### src/rtl/imem_loader.sv
// Instruction memory loader: zero-fills the instruction memory, then streams
// in a program through a valid/ready handshake, runs the CPU for a fixed
// number of cycles and halts.
//
// state | meaning
// ------+----------------------------------------------------------------
// CLEAR | writing zero to every word address, ascending, one per cycle
// LOAD  | accepting program words; ready low here means the final write is on the bus
// RUN   | cpu_start_o high, cycle_cnt_o counting up from 0
// DONE  | halted after RUN_CYCLES cycles, waiting for restart_i or reset
module imem_loader #(
  parameter int DEPTH      = 256,
  parameter int AW         = 8,
  parameter int RUN_CYCLES = 30
) (
  input  logic          clk_i,
  input  logic          rst_i,
  input  logic          restart_i,
  input  logic          load_valid_i,
  input  logic [31:0]   load_data_i,
  input  logic          load_last_i,
  output logic          load_ready_o,
  output logic          imem_we_o,
  output logic [AW-1:0] imem_addr_o,
  output logic [31:0]   imem_data_o,
  output logic          cpu_start_o,
  output logic [AW:0]   words_loaded_o,
  output logic [15:0]   cycle_cnt_o,
  output logic          done_o
);

  typedef enum logic [1:0] {CLEAR, LOAD, RUN, DONE} state_t;

  localparam logic [AW:0]   CLR_END  = (AW+1)'(DEPTH);
  localparam logic [AW-1:0] LAST_IDX = AW'(DEPTH - 1);
  localparam logic [15:0]   RUN_LAST = 16'(RUN_CYCLES - 1);
  localparam logic [15:0]   RUN_END  = 16'(RUN_CYCLES);

  state_t        state_q, state_d;
  logic [AW:0]   clr_q, clr_d;      // number of zero-fill writes already issued
  logic [AW-1:0] idx_q, idx_d;      // address for the next accepted program word
  logic          ready_d, we_d, start_d, done_d;
  logic [AW-1:0] addr_d;
  logic [31:0]   data_d;
  logic [AW:0]   words_d;
  logic [15:0]   cnt_d;
  logic          accept;

  // load_ready_o is only ever high in LOAD, so this is the handshake itself.
  assign accept = (state_q == LOAD) && load_ready_o && load_valid_i;

  // Next-state and next-output logic; every output is registered from here.
  always_comb begin
    state_d = state_q;
    clr_d   = clr_q;
    idx_d   = idx_q;
    ready_d = load_ready_o;
    we_d    = 1'b0;
    addr_d  = imem_addr_o;
    data_d  = imem_data_o;
    start_d = cpu_start_o;
    done_d  = done_o;
    words_d = words_loaded_o;
    cnt_d   = cycle_cnt_o;
    if (restart_i) begin
      // Restart wins over everything; the zero write to address 0 is issued
      // right away so a coincident acceptance never reaches the memory.
      state_d = CLEAR;
      we_d    = 1'b1;
      addr_d  = '0;
      data_d  = '0;
      clr_d   = (AW+1)'(1);
      idx_d   = '0;
      ready_d = 1'b0;
      start_d = 1'b0;
      done_d  = 1'b0;
      words_d = '0;
      cnt_d   = '0;
    end else begin
      case (state_q)
        CLEAR: begin
          if (clr_q == CLR_END) begin
            state_d = LOAD;
            ready_d = 1'b1;
            idx_d   = '0;
          end else begin
            we_d   = 1'b1;
            addr_d = clr_q[AW-1:0];
            data_d = '0;
            clr_d  = clr_q + 1'b1;
          end
        end
        LOAD: begin
          if (!load_ready_o) begin
            state_d = RUN;
            start_d = 1'b1;
            cnt_d   = '0;
          end else if (accept) begin
            we_d    = 1'b1;
            addr_d  = idx_q;
            data_d  = load_data_i;
            idx_d   = idx_q + 1'b1;
            words_d = words_loaded_o + 1'b1;
            if (load_last_i || (idx_q == LAST_IDX)) ready_d = 1'b0;
          end
        end
        RUN: begin
          if (cycle_cnt_o == RUN_LAST) begin
            state_d = DONE;
            start_d = 1'b0;
            done_d  = 1'b1;
            cnt_d   = RUN_END;
          end else begin
            cnt_d = cycle_cnt_o + 16'd1;
          end
        end
        DONE: begin
          state_d = DONE;
        end
        default: state_d = CLEAR;
      endcase
    end
  end

  // State and output registers, all cleared asynchronously by reset.
  always_ff @(posedge clk_i or posedge rst_i) begin
    if (rst_i) begin
      state_q        <= CLEAR;
      clr_q          <= '0;
      idx_q          <= '0;
      load_ready_o   <= 1'b0;
      imem_we_o      <= 1'b0;
      imem_addr_o    <= '0;
      imem_data_o    <= '0;
      cpu_start_o    <= 1'b0;
      done_o         <= 1'b0;
      words_loaded_o <= '0;
      cycle_cnt_o    <= '0;
    end else begin
      state_q        <= state_d;
      clr_q          <= clr_d;
      idx_q          <= idx_d;
      load_ready_o   <= ready_d;
      imem_we_o      <= we_d;
      imem_addr_o    <= addr_d;
      imem_data_o    <= data_d;
      cpu_start_o    <= start_d;
      done_o         <= done_d;
      words_loaded_o <= words_d;
      cycle_cnt_o    <= cnt_d;
    end
  end

endmodule

### config.mk
export PLATFORM = ihp-sg13g2
export DESIGN_NAME = imem_loader
export DESIGN_NICKNAME = d
export VERILOG_FILES = /design/src/rtl/imem_loader.sv
export SDC_FILE = /design/constraint.sdc
export NUM_CORES = 1
export LEC_CHECK = 0
export BUFFER_PORTS_ARGS = -buffer_cell sg13g2_buf_4
export CORE_ASPECT_RATIO = 1.25
export CORE_MARGIN = 24
export CORE_UTILIZATION = 45
export DETAILED_ROUTE_END_ITERATION = 10
export GPL_TIMING_DRIVEN = 1
export PLACE_DENSITY = 0.7
export REMOVE_ABC_BUFFERS = 1
export SYNTH_ARGS = -nofsm -noshare
export SYNTH_HDL_FRONTEND = slang
export SYNTH_SLANG_ARGS = --single-unit
### constraint.sdc
create_clock -name clk_i -period 5.79 [get_ports clk_i]
set_input_delay 1.158 -clock clk_i [delete_from_list [all_inputs] [get_ports clk_i]]
set_output_delay 1.158 -clock clk_i [all_outputs]
set_load 0.02 [all_outputs]
=== After elaboration in Yosys (flattened, before gate mapping) ===
Cells that the tools add are included.

* Equality and inequality tests: 13
* Multiplexer cells: 49
* Reductions and logical operators: 21
* $add $sub $neg: 4

{| class="wikitable"
|+ Operators with widths
! kind !! number
|-
| 2-to-1 mux 32 bit || 4
|-
| 2-to-1 mux 8 bit || 8
|-
| one-hot mux 32 bit (2 select lines) || 1
|-
| 2-to-1 mux 9 bit || 7
|-
| 2-to-1 mux 16 bit || 3
|-
| one-hot mux 16 bit (2 select lines) || 1
|-
| one-hot mux 8 bit (2 select lines) || 2
|-
| adder 9 x 1 -> 9 bit, second input constant || 2
|-
| != test 3 bit, second input constant || 6
|-
| adder 16 x 1 -> 16 bit, second input constant || 1
|-
| == test 16 x 5 -> 1 bit, second input constant || 1
|-
| 2-to-1 mux 1 bit || 15
|-
| nonzero test 2 bit || 6
|-
| == test 9 bit, second input constant || 1
|-
| AND reduction 3 bit || 3
|-
| adder 8 x 1 -> 8 bit, second input constant || 1
|-
| == test 8 bit, second input constant || 1
|-
| 2-to-1 mux 2 bit || 4
|-
| one-hot mux 2 bit (4 select lines) || 1
|-
| AND reduction 2 bit || 4
|-
| AND reduction 4 bit || 2
|-
| one-hot mux 1 bit (2 select lines) || 3
|-
| nonzero test 3 bit || 2
|-
| == test 2 bit, second input constant || 2
|-
| other kinds (5) || 6
|}

* Input bits: 37
* Logic and storage cells: 98
* Output and inout port bits: 69
* Register bits: 88

=== Logic depth before layout (Yosys ltp) ===
Gate-level depths: netlist of the first run.

* Word-level depth: 7
* Gate-level depth with buffers: 7
* Depth with buffers taken out: 5

=== Worst setup path after synthesis of the first run ===
No wires, ideal clock.

* Path type: input -> register
* Start: in load_valid_i
* End: reg words_loaded_o[8]
* Slack: 3.744 ns
* Arrival time: 1.924 ns
* Stages: 5
* Library setup time: 0.122 ns
* Required time: 5.668 ns
* Cell sequence: nand2_1 > nor4_1 > nand4_1 > xor2_1 > nor2_1

* Longest elaborated chain between the ends: 3

{| class="wikitable"
|+ RTL lines
! item !! RTL line !! text
|-
| from (decl) || 19 || <nowiki>input logic load_valid_i,</nowiki>
|-
| logical AND 1 bit || 50 || <nowiki>assign accept = (state_q == LOAD) && load_ready_o && load_valid_i;</nowiki>
|-
| nonzero test 2 bit (no line) || n/a ||
|-
| AND reduction 3 bit (no line) || n/a ||
|-
| to (signal assigned) || 149 || <nowiki>words_loaded_o <= words_d;</nowiki>
|-
| to (decl) || 27 || <nowiki>output logic [AW:0] words_loaded_o,</nowiki>
|}

Every way passes these cells.
A chain may end at the register's enable or synchronous reset.

=== Worst setup path after layout of the first run ===
* Start: in load_valid_i
* End: reg imem_data_o[5]

* Longest elaborated chain between the ends: 3

{| class="wikitable"
|+ RTL lines
! item !! RTL line !! text
|-
| logical AND 1 bit || 50 ||
|-
| != test 3 bit (no line) || n/a ||
|-
| AND reduction 4 bit (no line) || n/a ||
|-
| to (signal assigned) || 146 || <nowiki>imem_data_o <= data_d;</nowiki>
|-
| to (decl) || 25 || <nowiki>output logic [31:0] imem_data_o,</nowiki>
|}

Every way passes these cells.

==> reports/qor.yml, run 1 <==
floorplan:
  ios: 106
  die-area_mm2: 0.0320
  num_rows: 38
  initial_utilization_pct: 45.9
  fp.dieH_um: 194
  nWellTaps: 0
  die_width_um: 165
  floorplan.core_area_mm2: 0.0168
global_routing:
  via_count_of_the_first_global_routing_pass: 3643
  grtUsageTotal_pct: 6.80
  grt_start_max_net_pins: 17
  number_of_antenna_violations_at_the_first_check_in_global_routing: 0
  gr-total-overflow: 0
  grt_first_pass_wirelength_um: 24500
pwr:
  total_power_mw: 1.59
  share_clk_of_total_power_pct: 37.7
  netSwitchingPower_mw: 0.269
  p_seq_share_pct: 54.5
  power_density_over_cell_area_mw_per_mm2: 158
  power.ir.vdd_worst_mv: 2.03
  p_sw_share_pct: 16.9
  power.combinational.fraction_pct: 7.8
  leakage_power_figure_nw: 495
  power_report.internal_total_mw: 1.33
critical_path:
  timing.setup.critical_path_class: "primary input to flip-flop"
  timing.critical_path.to_type: "flip-flop"
  worstPathCellList: "buf_4, nand2_1, nor3_1, buf_1, buf_1, buf_1, and2_1, a21o_1"
  slowest_delay_ns: 0.39
  wp_data_required_ns: 5.96
  worst_reg2reg_path_endpoint: "imem_data_o[1]"
  timing.critical_path.slowest_stage_cell: "sg13g2_nor3_1"
  cpMostUsedCell: "sg13g2_buf_1"
  r2r_cells: 8
  setup.worst_path.start_class: "primary input"
  reg2reg_setup_slack_ns: 4.01
  crit_arrival_ns: 2.50
  path_max_fanout: 8
  critical_path.reg2reg.startpoint: "clr_q[6]"
clocking:
  clkSinkCount: 88
  postCtsSetupBuffers: 0
  cts_htree_levels: 4
  clk_pin_slew_worst_paths_ns: 0.03
  cts_repair_resize_count: 0
  post_cts_hold_buffer_count: 0
  tritoncts_clock_tree: "built"
  cts_root_buffer: "sg13g2_buf_8"
  clock_latency_on_the_worst_skew_pair_ns: 0.29
  cts_inserted_buffers: 17
  clockBufferDepth: 2
timing:
  slew_violations: 0
  clock.fmax_mhz: 429
  finalHoldViolCount: 0
  setup_repair_after_global_routing_missed_its_margin: "false"
  hold_slack_ns: 0.306
  tightest_slew_ns: 0.441
  fin_setup_tns_ns: 0
  period_minus_slack_ns: 2.33
  finalCritPeriodShare_pct: 40.3
  drv_fanout: 1
  fin_skew_ns: 0.00686
  report.final.setup_viol: 0
  post-route-worst-setup-slack_ns: 3.46
  max_slew_margin_pct: 82.4
synth:
  cell_type_with_the_largest_total_area_after_synthesis: "sg13g2_dfrbpq_1"
  post_synth_main_area_contributors: "sg13g2_dfrbpq_1, sg13g2_a21o_1, sg13g2_and2_1"
  synthesis.yosys.warnings: 1
  synth.yosys.seq_area_share_pct: 56.1
  postSynthRegisterBits: 88
  number_of_distinct_library_cells_after_synthesis: 30
  synth_most_common_cell: "sg13g2_dfrbpq_1"
  synthesis.area_per_instance_um2: 17.5
  ys_dominant_reg_cell: "sg13g2_dfrbpq_1"
  yosys-top-cells-count: "sg13g2_dfrbpq_1, sg13g2_nor2_1, sg13g2_and2_1"
  synthCells: 439
  post-synth-top-area-fraction_pct: 56.1
  syn-cell-area_mm2: 0.00769
finish:
  syn2layout_area_growth_pct: 31.3
  stdcell_area_mm2: 0.0101
  nNetsFinal: 622
  post_layout_nonfiller_instances: 591
  share_of_final_layout_standard_cells_stronger_than_drive_strength_1_pct: 21.2
  final_util_pct: 60.2
  n_antenna_cell: 0
hold_path:
  hold_path_startpoint: "imem_addr_o[7]"
  holdPathStages: 2
  hold_path.class: "flip-flop to flip-flop"
  min_to: "imem_addr_o[7]"
place:
  gp_congestion: 0.523
  detailedPlace.worstSlack_ns: 3.12
  place_area_mm2: 0.00930
  dpl.cell_count: 566
  dp.final_hpwl_um: 12800
  io_buffer_count: 105
detailed_routing:
  detail-route-antenna-nets: 0
  post-route-drc-count: 0
  vias_cell: 5.94
  metal3_length_um: 6580
  drt_first_iter_violations: 174
  drt_pass1_iterations: 4
  post_drt_wl_per_cell_um: 26.7
  drt_wl_total_um: 15800
  vias: 3513
  route.layer.metal2.wl_um: 8870
  metal4_length_um: 355
run_status:
  violations: "max-fanout violations"
  outcome: "complete, but fails checks"
run:
  maxCapViolCount: 0
final cells by class:
type | count | area (µm²)
Clock inverter | 8 | 43.5
Clock buffer | 17 | 749
Timing Repair Buffer | 146 | 1820
Fill cell | 851 | 6660
Multi-Input combinational cell | 304 | 3020
Sequential cell | 88 | 4310
Inverter | 28 | 152
sequential cells by signal, indices dropped and copies added (netlist names):
name            count
clr_q               9
cpu_start_o         1
cycle_cnt_o        16
done_o              1
idx_q               8
imem_addr_o         8
imem_data_o        32
imem_we_o           1
load_ready_o        1
state_q             2
words_loaded_o      9
worst max-delay path by stage:
stage | start | endpoint | slack, ns | cells after the start
floorplan | load_valid_i | idx_q[3] | 2.87 | 4
global placement | load_valid_i | imem_data_o[22] | 3.19 | 8
detailed placement | load_valid_i | imem_data_o[15] | 3.12 | 8
CTS | load_valid_i | imem_data_o[5] | 3.43 | 8
global route | load_valid_i | imem_data_o[10] | 3.28 | 8
finish | load_valid_i | imem_data_o[5] | 3.46 | 8
cell usage in the layout (no fill, tap or decap), types with 2 or more instances in the layout:
master / n
sg13g2_a21o_1: 36
sg13g2_a21oi_1: 22
sg13g2_a221oi_1: 11
sg13g2_and2_1: 40
sg13g2_buf_1: 41
sg13g2_buf_16: 16
sg13g2_buf_4: 105
sg13g2_dfrbpq_1: 88
sg13g2_inv_1: 36
sg13g2_mux2_1: 2
sg13g2_nand2_1: 29
sg13g2_nand2b_1: 10
sg13g2_nand3_1: 11
sg13g2_nand4_1: 11
sg13g2_nor2_1: 42
sg13g2_nor2b_1: 2
sg13g2_nor3_1: 16
sg13g2_nor4_1: 6
sg13g2_o21ai_1: 34
sg13g2_or2_1: 4
sg13g2_or3_1: 2
sg13g2_xnor2_1: 8
sg13g2_xor2_1: 11
power groups by stage:
stage | Clock (mW) | Combinational (mW) | Sequential [mW]
global placement | 0 | 0.124 | 0.875
floorplan | 0 | 0.0591 | 0.883
global route | 0.636 | 0.138 | 0.870
finish | 0.602 | 0.125 | 0.868
CTS | 0.612 | 0.126 | 0.868
detailed placement | 0 | 0.125 | 0.876
critical path: cells and delay by family:
| kind | cells | cell delay (ns) |
|---|---|---|
| buffers and inverters | 4 | 0.62 |
| AO/OA/AOI/OAI | 1 | 0.07 |
| AND/OR/NAND/NOR | 3 | 0.65 |
layer usage:
layer	GRT usage [%]	vias to the layer above	part of all wire (%)
Metal5	0	-	0
Metal3	9.77	56	42
Metal1	-	1875	-
Metal2	18.3	1582	56
Metal4	0.0857	0	2.2
logic make-up (layout without fill, tap and decap cells):
| group | Yosys count | in the layout | synth area share, % |
|---|---|---|---|
| buffers and inverters | 47 | 199 | 4.72 |
| muxes | 2 | 2 | 0.472 |
| and+or+nand+nor | 179 | 179 | 20.3 |
| DFF | 88 | 88 | 56.1 |
| AOI/OAI and AO/OA | 104 | 104 | 14.8 |
| xor gates and xnor gates | 19 | 19 | 3.59 |
No activity file was read; power rests on OpenSTA's default activity.
==> run 2, diff against run 1 <==
--- a/config.mk
+++ b/config.mk
@@ -5,13 +5,14 @@
 export SDC_FILE = /design/constraint.sdc
 export NUM_CORES = 1
 export LEC_CHECK = 0
+export ABC_AREA = 1
 export BUFFER_PORTS_ARGS = -buffer_cell sg13g2_buf_4
 export CORE_ASPECT_RATIO = 1.25
 export CORE_MARGIN = 24
 export CORE_UTILIZATION = 45
 export DETAILED_ROUTE_END_ITERATION = 10
 export GPL_TIMING_DRIVEN = 1
-export PLACE_DENSITY = 0.7
+export PLACE_DENSITY = 0.71
 export REMOVE_ABC_BUFFERS = 1
 export SYNTH_ARGS = -nofsm -noshare
 export SYNTH_HDL_FRONTEND = slang
==> constraint.sdc (replaced) <==
create_clock -name clk_i -period 2.2 [get_ports clk_i]
set_input_delay 0.44 -clock clk_i [delete_from_list [all_inputs] [get_ports clk_i]]
set_output_delay 0.44 -clock clk_i [all_outputs]
set_load 0.02 [all_outputs]
==> run 2 against run 1 <==
Compared with the run above: the run still ends with max-fanout violations unresolved; sequential share of layout area up 0.78 points; setup slack worse by 2.8 ns; core utilization up 1.5 points; combinational power rose to 7.7 times the previous value; first-iteration DRC count up 27%; routed wire length up 1.0%; via count up 5.0%; die area down 2.4%; synthesized cell count up 8.4%; final cell count up 6.8%; critical path type is now flip-flop to flip-flop; largest cell class unchanged.
==> reports/qor.yml, run 2 <==
synth:
  synthCells: 476  # +8.4%
  syn-cell-area_mm2: 0.00744  # -3.3%
  synth_most_common_cell: "sg13g2_dfrbpq_1"
  synthesis.yosys.warnings: 1  # unchanged
  number_of_distinct_library_cells_after_synthesis: 23  # -23%
  cell_type_with_the_largest_total_area_after_synthesis: "sg13g2_dfrbpq_1"
  post_synth_main_area_contributors: "sg13g2_dfrbpq_1, sg13g2_o21ai_1, sg13g2_nand3_1"
  postSynthRegisterBits: 88  # unchanged
  post-synth-top-area-fraction_pct: 58.0  # +1.9 points
  yosys-top-cells-count: "sg13g2_dfrbpq_1, sg13g2_inv_1, sg13g2_o21ai_1"
  ys_dominant_reg_cell: "sg13g2_dfrbpq_1"
  synthesis.area_per_instance_um2: 15.6  # -11%
  synth.yosys.seq_area_share_pct: 58.0  # +1.9 points
clocking:
  clk_pin_slew_worst_paths_ns: 0.03  # about the same
  cts_inserted_buffers: 17  # unchanged
  clockBufferDepth: 2  # unchanged
  post_cts_hold_buffer_count: 0  # unchanged
  clkSinkCount: 88  # unchanged
  cts_root_buffer: "sg13g2_buf_8"
  cts_repair_resize_count: 0  # unchanged
  postCtsSetupBuffers: 0  # unchanged
  clock_latency_on_the_worst_skew_pair_ns: 0.30  # about the same
  tritoncts_clock_tree: "built"
  cts_htree_levels: 4  # unchanged
critical_path:
  timing.critical_path.to_type: "flip-flop"
  path_max_fanout: 6  # -2
  crit_arrival_ns: 1.74  # -0.76 ns
  slowest_delay_ns: 0.24  # -0.15 ns
  worstPathCellList: "nand3_1, nor3_2, nand4_1, nor3_2, nand4_1, nor3_1, nor2b_1, nor2_1"
  setup.worst_path.start_class: "flip-flop"
  timing.setup.critical_path_class: "flip-flop to flip-flop"
  wp_data_required_ns: 2.37  # -3.59 ns
  timing.critical_path.slowest_stage_cell: "sg13g2_dfrbpq_1"
timing:
  setup_repair_after_global_routing_missed_its_margin: "false"
  period_minus_slack_ns: 1.57
  max_slew_margin_pct: 89.2  # +6.8 points
  report.final.setup_viol: 0  # unchanged
  fin_skew_ns: 0.0135  # +0.00669 ns
  tightest_slew_ns: 0.271  # -0.170 ns
  finalCritPeriodShare_pct: 71.3
  post-route-worst-setup-slack_ns: 0.632  # -2.83 ns
  slew_violations: 0  # unchanged
  clock.fmax_mhz: 638
  drv_fanout: 1  # unchanged
  finalHoldViolCount: 0  # unchanged
pwr:
  leakage_power_figure_nw: 460  # -7.1%
  power.ir.vdd_worst_mv: 5.43  # +170%
  power_density_over_cell_area_mw_per_mm2: 520  # +230%
detailed_routing:
  post-route-drc-count: 0  # unchanged
  post_drt_wl_per_cell_um: 25.3  # -5.4%
  drt_wl_total_um: 16000  # +1.0%
  drt_first_iter_violations: 221  # +27%
  vias_cell: 5.84  # -1.7%
  detail-route-antenna-nets: 0  # unchanged
  vias: 3687  # +5.0%
  drt_pass1_iterations: 4  # unchanged
finish:
  n_antenna_cell: 0  # unchanged
  layout_commonest_cell: "sg13g2_buf_4"
  largest_register_ffs: 32  # unchanged
  final_util_pct: 61.8  # +1.5 points
  nNetsFinal: 662  # +6.4%
  share_of_final_layout_standard_cells_stronger_than_drive_strength_1_pct: 21.2  # +0.086 points
  mostFrequentLayoutCells: "sg13g2_buf_4, sg13g2_inv_1, sg13g2_dfrbpq_1, sg13g2_o21ai_1, sg13g2_nand3_1"
  syn2layout_area_growth_pct: 33.2
  registers_with_the_highest_flip_flop_counts: "imem_data_o x32, cycle_cnt_o x16"
  max_flop_register: "imem_data_o"
run_status:
  violations: "max-fanout violations"
  outcome: "complete, but fails checks"
floorplan:
  initial_utilization_pct: 46.4  # +0.47 points
  fp.dieH_um: 192  # -1.2%
  floorplan.core_area_mm2: 0.0160  # -4.2%
  die_width_um: 163  # -1.2%
  nWellTaps: 0  # unchanged
  ios: 106  # unchanged
  die-area_mm2: 0.0313  # -2.4%
  num_rows: 37  # -2.6%
global_routing:
  grt_start_max_net_pins: 17  # unchanged
  via_count_of_the_first_global_routing_pass: 3729  # +2.4%
  grtUsageTotal_pct: 7.07  # +0.27 points
  number_of_antenna_violations_at_the_first_check_in_global_routing: 0  # unchanged
  grt_first_pass_wirelength_um: 24800  # +1.2%
  gr-total-overflow: 0  # unchanged
run:
  maxCapViolCount: 0  # unchanged
place:
  dp.final_hpwl_um: 12700  # -0.51%
  gp_congestion: 0.565  # +8.0%
  io_buffer_count: 105  # unchanged
  detailedPlace.worstSlack_ns: 0.524  # -2.60 ns
hold_path:
  hold_path.class: "flip-flop to flip-flop"
run 2: cell count changes in the layout (fill, tap and decap cells not counted), moves of 9 or more:
cell,previous run,this run
sg13g2_a21o_1,36,2
sg13g2_a221oi_1,11,0
sg13g2_a22oi_1,0,9
sg13g2_and2_1,40,2
sg13g2_inv_1,36,95
sg13g2_nand2_1,29,50
sg13g2_nand3_1,11,53
sg13g2_o21ai_1,34,66
sg13g2_xor2_1,11,0
run 2: cell type report:
cell class,instances,area (µm²)
Clock inverter,8,43.5
Fill cell,806,6130
Clock buffer,17,749
Inverter,88,481
Multi-Input combinational cell,281,2480
Timing Repair Buffer,149,1840
Sequential cell,88,4310
run 2: cell families (layout without fill, tap and decap cells):
group	Yosys count	after routing	share of synthesized area [%]
buffers and inverters	107	262	8.66
DFF	88	88	58.0
AOI/OAI and AO/OA	97	97	12.1
and+or+nand+nor	184	184	21.2
run 2: metrics by stage:
| step | std cells | power, mW | hold WS [ns] | area (µm²) | TNS, ns |
|---|---|---|---|---|---|
| 3_5_place_dp | 606 | 3.58 | 0.286 | 9120 | 0 |
| 2_1_floorplan | 457 | 3.09 | 0.270 | 7280 | -15.17 |
| 6_report | 631 | 5.16 | 0.290 | 9910 | 0 |
| 4_1_cts | 631 | 5.19 | 0.286 | 9910 | 0 |
| 5_1_grt | 631 | 5.37 | 0.255 | 9910 | 0 |
| 3_3_place_gp | 606 | 3.56 | 0.275 | 9120 | 0 |
run 2: final timing paths:
check / cells past startpoint / slack, ns / start / end
min in group asynchronous: 2 / 0.46 / rst_i / imem_data_o[13]
min: 1 / 0.29 / words_loaded_o[8] / words_loaded_o[8]
max: 8 / 0.63 / cycle_cnt_o[0] / cycle_cnt_o[15]
min reg2reg: 1 / 0.29 / words_loaded_o[8] / words_loaded_o[8]
max in group asynchronous: 4 / 1.23 / rst_i / clr_q[7]
max reg2reg: 8 / 0.63 / cycle_cnt_o[0] / cycle_cnt_o[15]
run 2: critical path, delay by kind of cell (launching register included):
kind          cells  cell delay (ns)
flops             1             0.24
simple gates      8             1.21
run 2: where the power goes:
group          total, mW  internal, mW  switching [mW]
logic              0.959         0.371           0.589
registers           2.60          2.49           0.109
clock network       1.60          1.10           0.496
run 2: per-layer routing:
metal / GRT usage [%] / up-vias / routed length (µm)
Metal2: 19.2 / 1703 / 9120
Metal5: 0 / - / 0
Metal3: 10.1 / 58 / 6590
Metal4: 0 / 0 / 263
Metal1: - / 1926 / -
==> run 3, diff against run 2 <==
--- a/config.mk
+++ b/config.mk
@@ -12,7 +12,7 @@
 export CORE_UTILIZATION = 45
 export DETAILED_ROUTE_END_ITERATION = 10
 export GPL_TIMING_DRIVEN = 1
-export PLACE_DENSITY = 0.71
+export PLACE_DENSITY = 0.74
 export REMOVE_ABC_BUFFERS = 1
 export SYNTH_ARGS = -nofsm -noshare
 export SYNTH_HDL_FRONTEND = slang
==> constraint.sdc (replaced) <==
create_clock -name clk_i -period 1.4 [get_ports clk_i]
set_input_delay 0.28 -clock clk_i [delete_from_list [all_inputs] [get_ports clk_i]]
set_output_delay 0.28 -clock clk_i [all_outputs]
set_load 0.02 [all_outputs]
==> run 3 against run 2 <==
Compared with the run above: the flow still finishes with violations (max-fanout violations); maximum frequency rose by 15%; final cell count increased by 5.7%; global-route usage stayed put; sequential share of layout area is 1.6 points lower; routed wire length grew 1.1%; register-to-register slack worse by 0.59 ns; non-clock buffer count is 36 higher; critical endpoint is now imem_data_o[7].
==> reports/qor.yml, run 3 (synthesis gave the netlist of run 2 again) <==
clocking:
  cts_inserted_buffers: 17  # unchanged
  clockBufferDepth: 2  # unchanged
  tritoncts_clock_tree: "built"
  cts_root_buffer: "sg13g2_buf_8"
  cts_htree_levels: 4  # unchanged
  clkSinkCount: 88  # unchanged
  clock_latency_on_the_worst_skew_pair_ns: 0.30  # about the same
  clk_pin_slew_worst_paths_ns: 0.03  # about the same
timing:
  slew_violations: 0  # unchanged
  finalHoldViolCount: 0  # unchanged
  finalCritPeriodShare_pct: 97.2  # +26 points
  fin_skew_ns: 0.00390  # -0.00965 ns
  report.final.setup_viol: 0  # unchanged
  tightest_slew_ns: 0.285  # +0.0142 ns
  post-route-worst-setup-slack_ns: 0.0393  # -0.593 ns
  drv_fanout: 1  # unchanged
  setup_repair_after_global_routing_missed_its_margin: "true"
  clock.fmax_mhz: 735  # +15%
  max_slew_margin_pct: 88.6  # -0.57 points
  period_minus_slack_ns: 1.36  # -0.207 ns
floorplan:
  nWellTaps: 0  # unchanged
  die-area_mm2: 0.0313  # unchanged
  num_rows: 37  # unchanged
  initial_utilization_pct: 46.4  # unchanged
  die_width_um: 163  # unchanged
  ios: 106  # unchanged
  floorplan.core_area_mm2: 0.0160  # unchanged
  fp.dieH_um: 192  # unchanged
place:
  place_area_mm2: 0.00935  # +2.5%
  dp.final_hpwl_um: 13100  # +3.2%
  detailedPlace.worstSlack_ns: -0.0462  # -0.571 ns
  io_buffer_count: 105  # unchanged
  gp_congestion: 0.566  # +0.30%
global_routing:
  grt_first_pass_wirelength_um: 24700  # -0.61%
  grt_start_max_net_pins: 17  # unchanged
  via_count_of_the_first_global_routing_pass: 3681  # -1.3%
  gr-total-overflow: 0  # unchanged
  grtUsageTotal_pct: 7.07  # unchanged
  number_of_antenna_violations_at_the_first_check_in_global_routing: 0  # unchanged
critical_path:
  timing.setup.critical_path_class: "flip-flop to flip-flop"
  critical_path_buf_inv_count: 5  # +5
  crit_arrival_ns: 1.52  # -0.22 ns
  timing.critical_path.slowest_stage_cell: "sg13g2_dfrbpq_1"
  timing.critical_path.to_type: "flip-flop"
  slowest_delay_ns: 0.19  # -0.05 ns
  path_max_fanout: 8  # +2
  wp_data_required_ns: 1.56  # -0.81 ns
  setup.worst_path.start_class: "flip-flop"
  worstPathCellList: "inv_1, nand2_1, nor3_1, nand4_1, nand2_2, nand2_1, nand2_2, inv_2, buf_4, buf_2, buf_2, o21ai_1"
  worst_path_dominant_cell_family: "simple AND/OR/NAND/NOR gates"
finish:
  share_of_final_layout_standard_cells_stronger_than_drive_strength_1_pct: 25.8  # +4.6 points
  syn2layout_area_growth_pct: 38.5
  nNetsFinal: 698  # +5.4%
  n_antenna_cell: 0  # unchanged
  final_util_pct: 64.2  # +2.4 points
  layout_commonest_cell: "sg13g2_buf_4"
  fillerInstances: 794  # -1.5%
  mostFrequentLayoutCells: "sg13g2_buf_4, sg13g2_inv_1, sg13g2_dfrbpq_1, sg13g2_o21ai_1, sg13g2_buf_1"
  max_flop_register: "imem_data_o"
  largest_register_ffs: 32  # unchanged
  stdcell_area_mm2: 0.0103  # +3.9%
  registers_with_the_highest_flip_flop_counts: "imem_data_o x32, cycle_cnt_o x16"
pwr:
  total_power_mw: 8.27  # +60%
  leakage_power_figure_nw: 439  # -4.5%
  power_density_over_cell_area_mw_per_mm2: 802  # +54%
  power.ir.vdd_worst_mv: 8.86  # +63%
run:
  maxCapViolCount: 0  # unchanged
hold_path:
  hold_path.class: "primary input to flip-flop"
detailed_routing:
  vias_cell: 5.54  # -5.1%
  drt_pass1_iterations: 4  # unchanged
  detail-route-antenna-nets: 0  # unchanged
  post_drt_wl_per_cell_um: 24.2  # -4.4%
  drt_wl_total_um: 16100  # +1.1%
  vias: 3697  # +0.27%
  post-route-drc-count: 0  # unchanged
  drt_first_iter_violations: 183  # -17%
run_status:
  violations: "max-fanout violations"
  outcome: "complete, but fails checks"
-- run 3: changes by cell type in the layout (fill, tap and decap cells not counted), sizes merged --
| cell | change |
|---|---|
| buf | +36 |
-- run 3: final timing paths --
path / slack, ns / depth (start not counted) / endpoint / from
worst max-delay path: 0.04 / 12 / imem_data_o[7] / clr_q[0]
worst min-delay path: 0.15 / 3 / imem_data_o[8] / load_data_i[8]
worst max register to register: 0.04 / 12 / imem_data_o[7] / clr_q[0]
worst min register to register: 0.29 / 1 / words_loaded_o[8] / words_loaded_o[8]
max in group asynchronous: 0.68 / 4 / done_o / rst_i
min in group asynchronous: 0.40 / 3 / imem_data_o[11] / rst_i
-- run 3: repair_timing --
item,CTS,global route
cloned,0,0
hold buffers,0,0
gates resized for setup,0,28
pin swaps,1,2
setup endpoints to repair,3,43
endpoints found under the hold margin,0,0
setup buffers,1,9
-- run 3: routing by layer --
layer	track usage, %	routed length, µm
Metal2	20.1	9520
Metal3	9.39	6270
Metal4	0.0290	347
Metal5	0	0
-- run 3: layout make-up --
class	instances	area [µm²]	share of cell area [%]
sequential	88	4320	41.9
multi-input combinational	281	2540	24.6
timing repair buffer	185	2170	21.0
clock buffer	17	749	7.28
inverter	88	484	4.70
clock inverter	8	43.5	0.423
-- run 3: through the flow --
stage          TNS [ns]  instances  hold WS (ns)
6_report              0        667         0.150
5_1_grt          -0.786        667         0.127
4_1_cts               0        658         0.131
3_5_place_dp    -0.0606        632         0.285
3_3_place_gp          0        631         0.284
2_1_floorplan   -101.75        457         0.270
-- run 3: worst register-to-register path, stage by stage (launching register included) --
cell and delay [ns]:
sg13g2_dfrbpq_1 0.19, sg13g2_inv_1 0.07, sg13g2_nand2_1 0.08, sg13g2_nor3_1 0.11, sg13g2_nand4_1 0.16, sg13g2_nand2_2 0.07
sg13g2_nand2_1 0.08, sg13g2_nand2_2 0.06, sg13g2_inv_2 0.04, sg13g2_buf_4 0.09, sg13g2_buf_2 0.08, sg13g2_buf_2 0.10
sg13g2_o21ai_1 0.10
-- run 3: where the power goes --
part	switching, mW	internal [mW]
combinational	0.976	0.705
clock	0.765	1.73
sequential	0.167	3.93
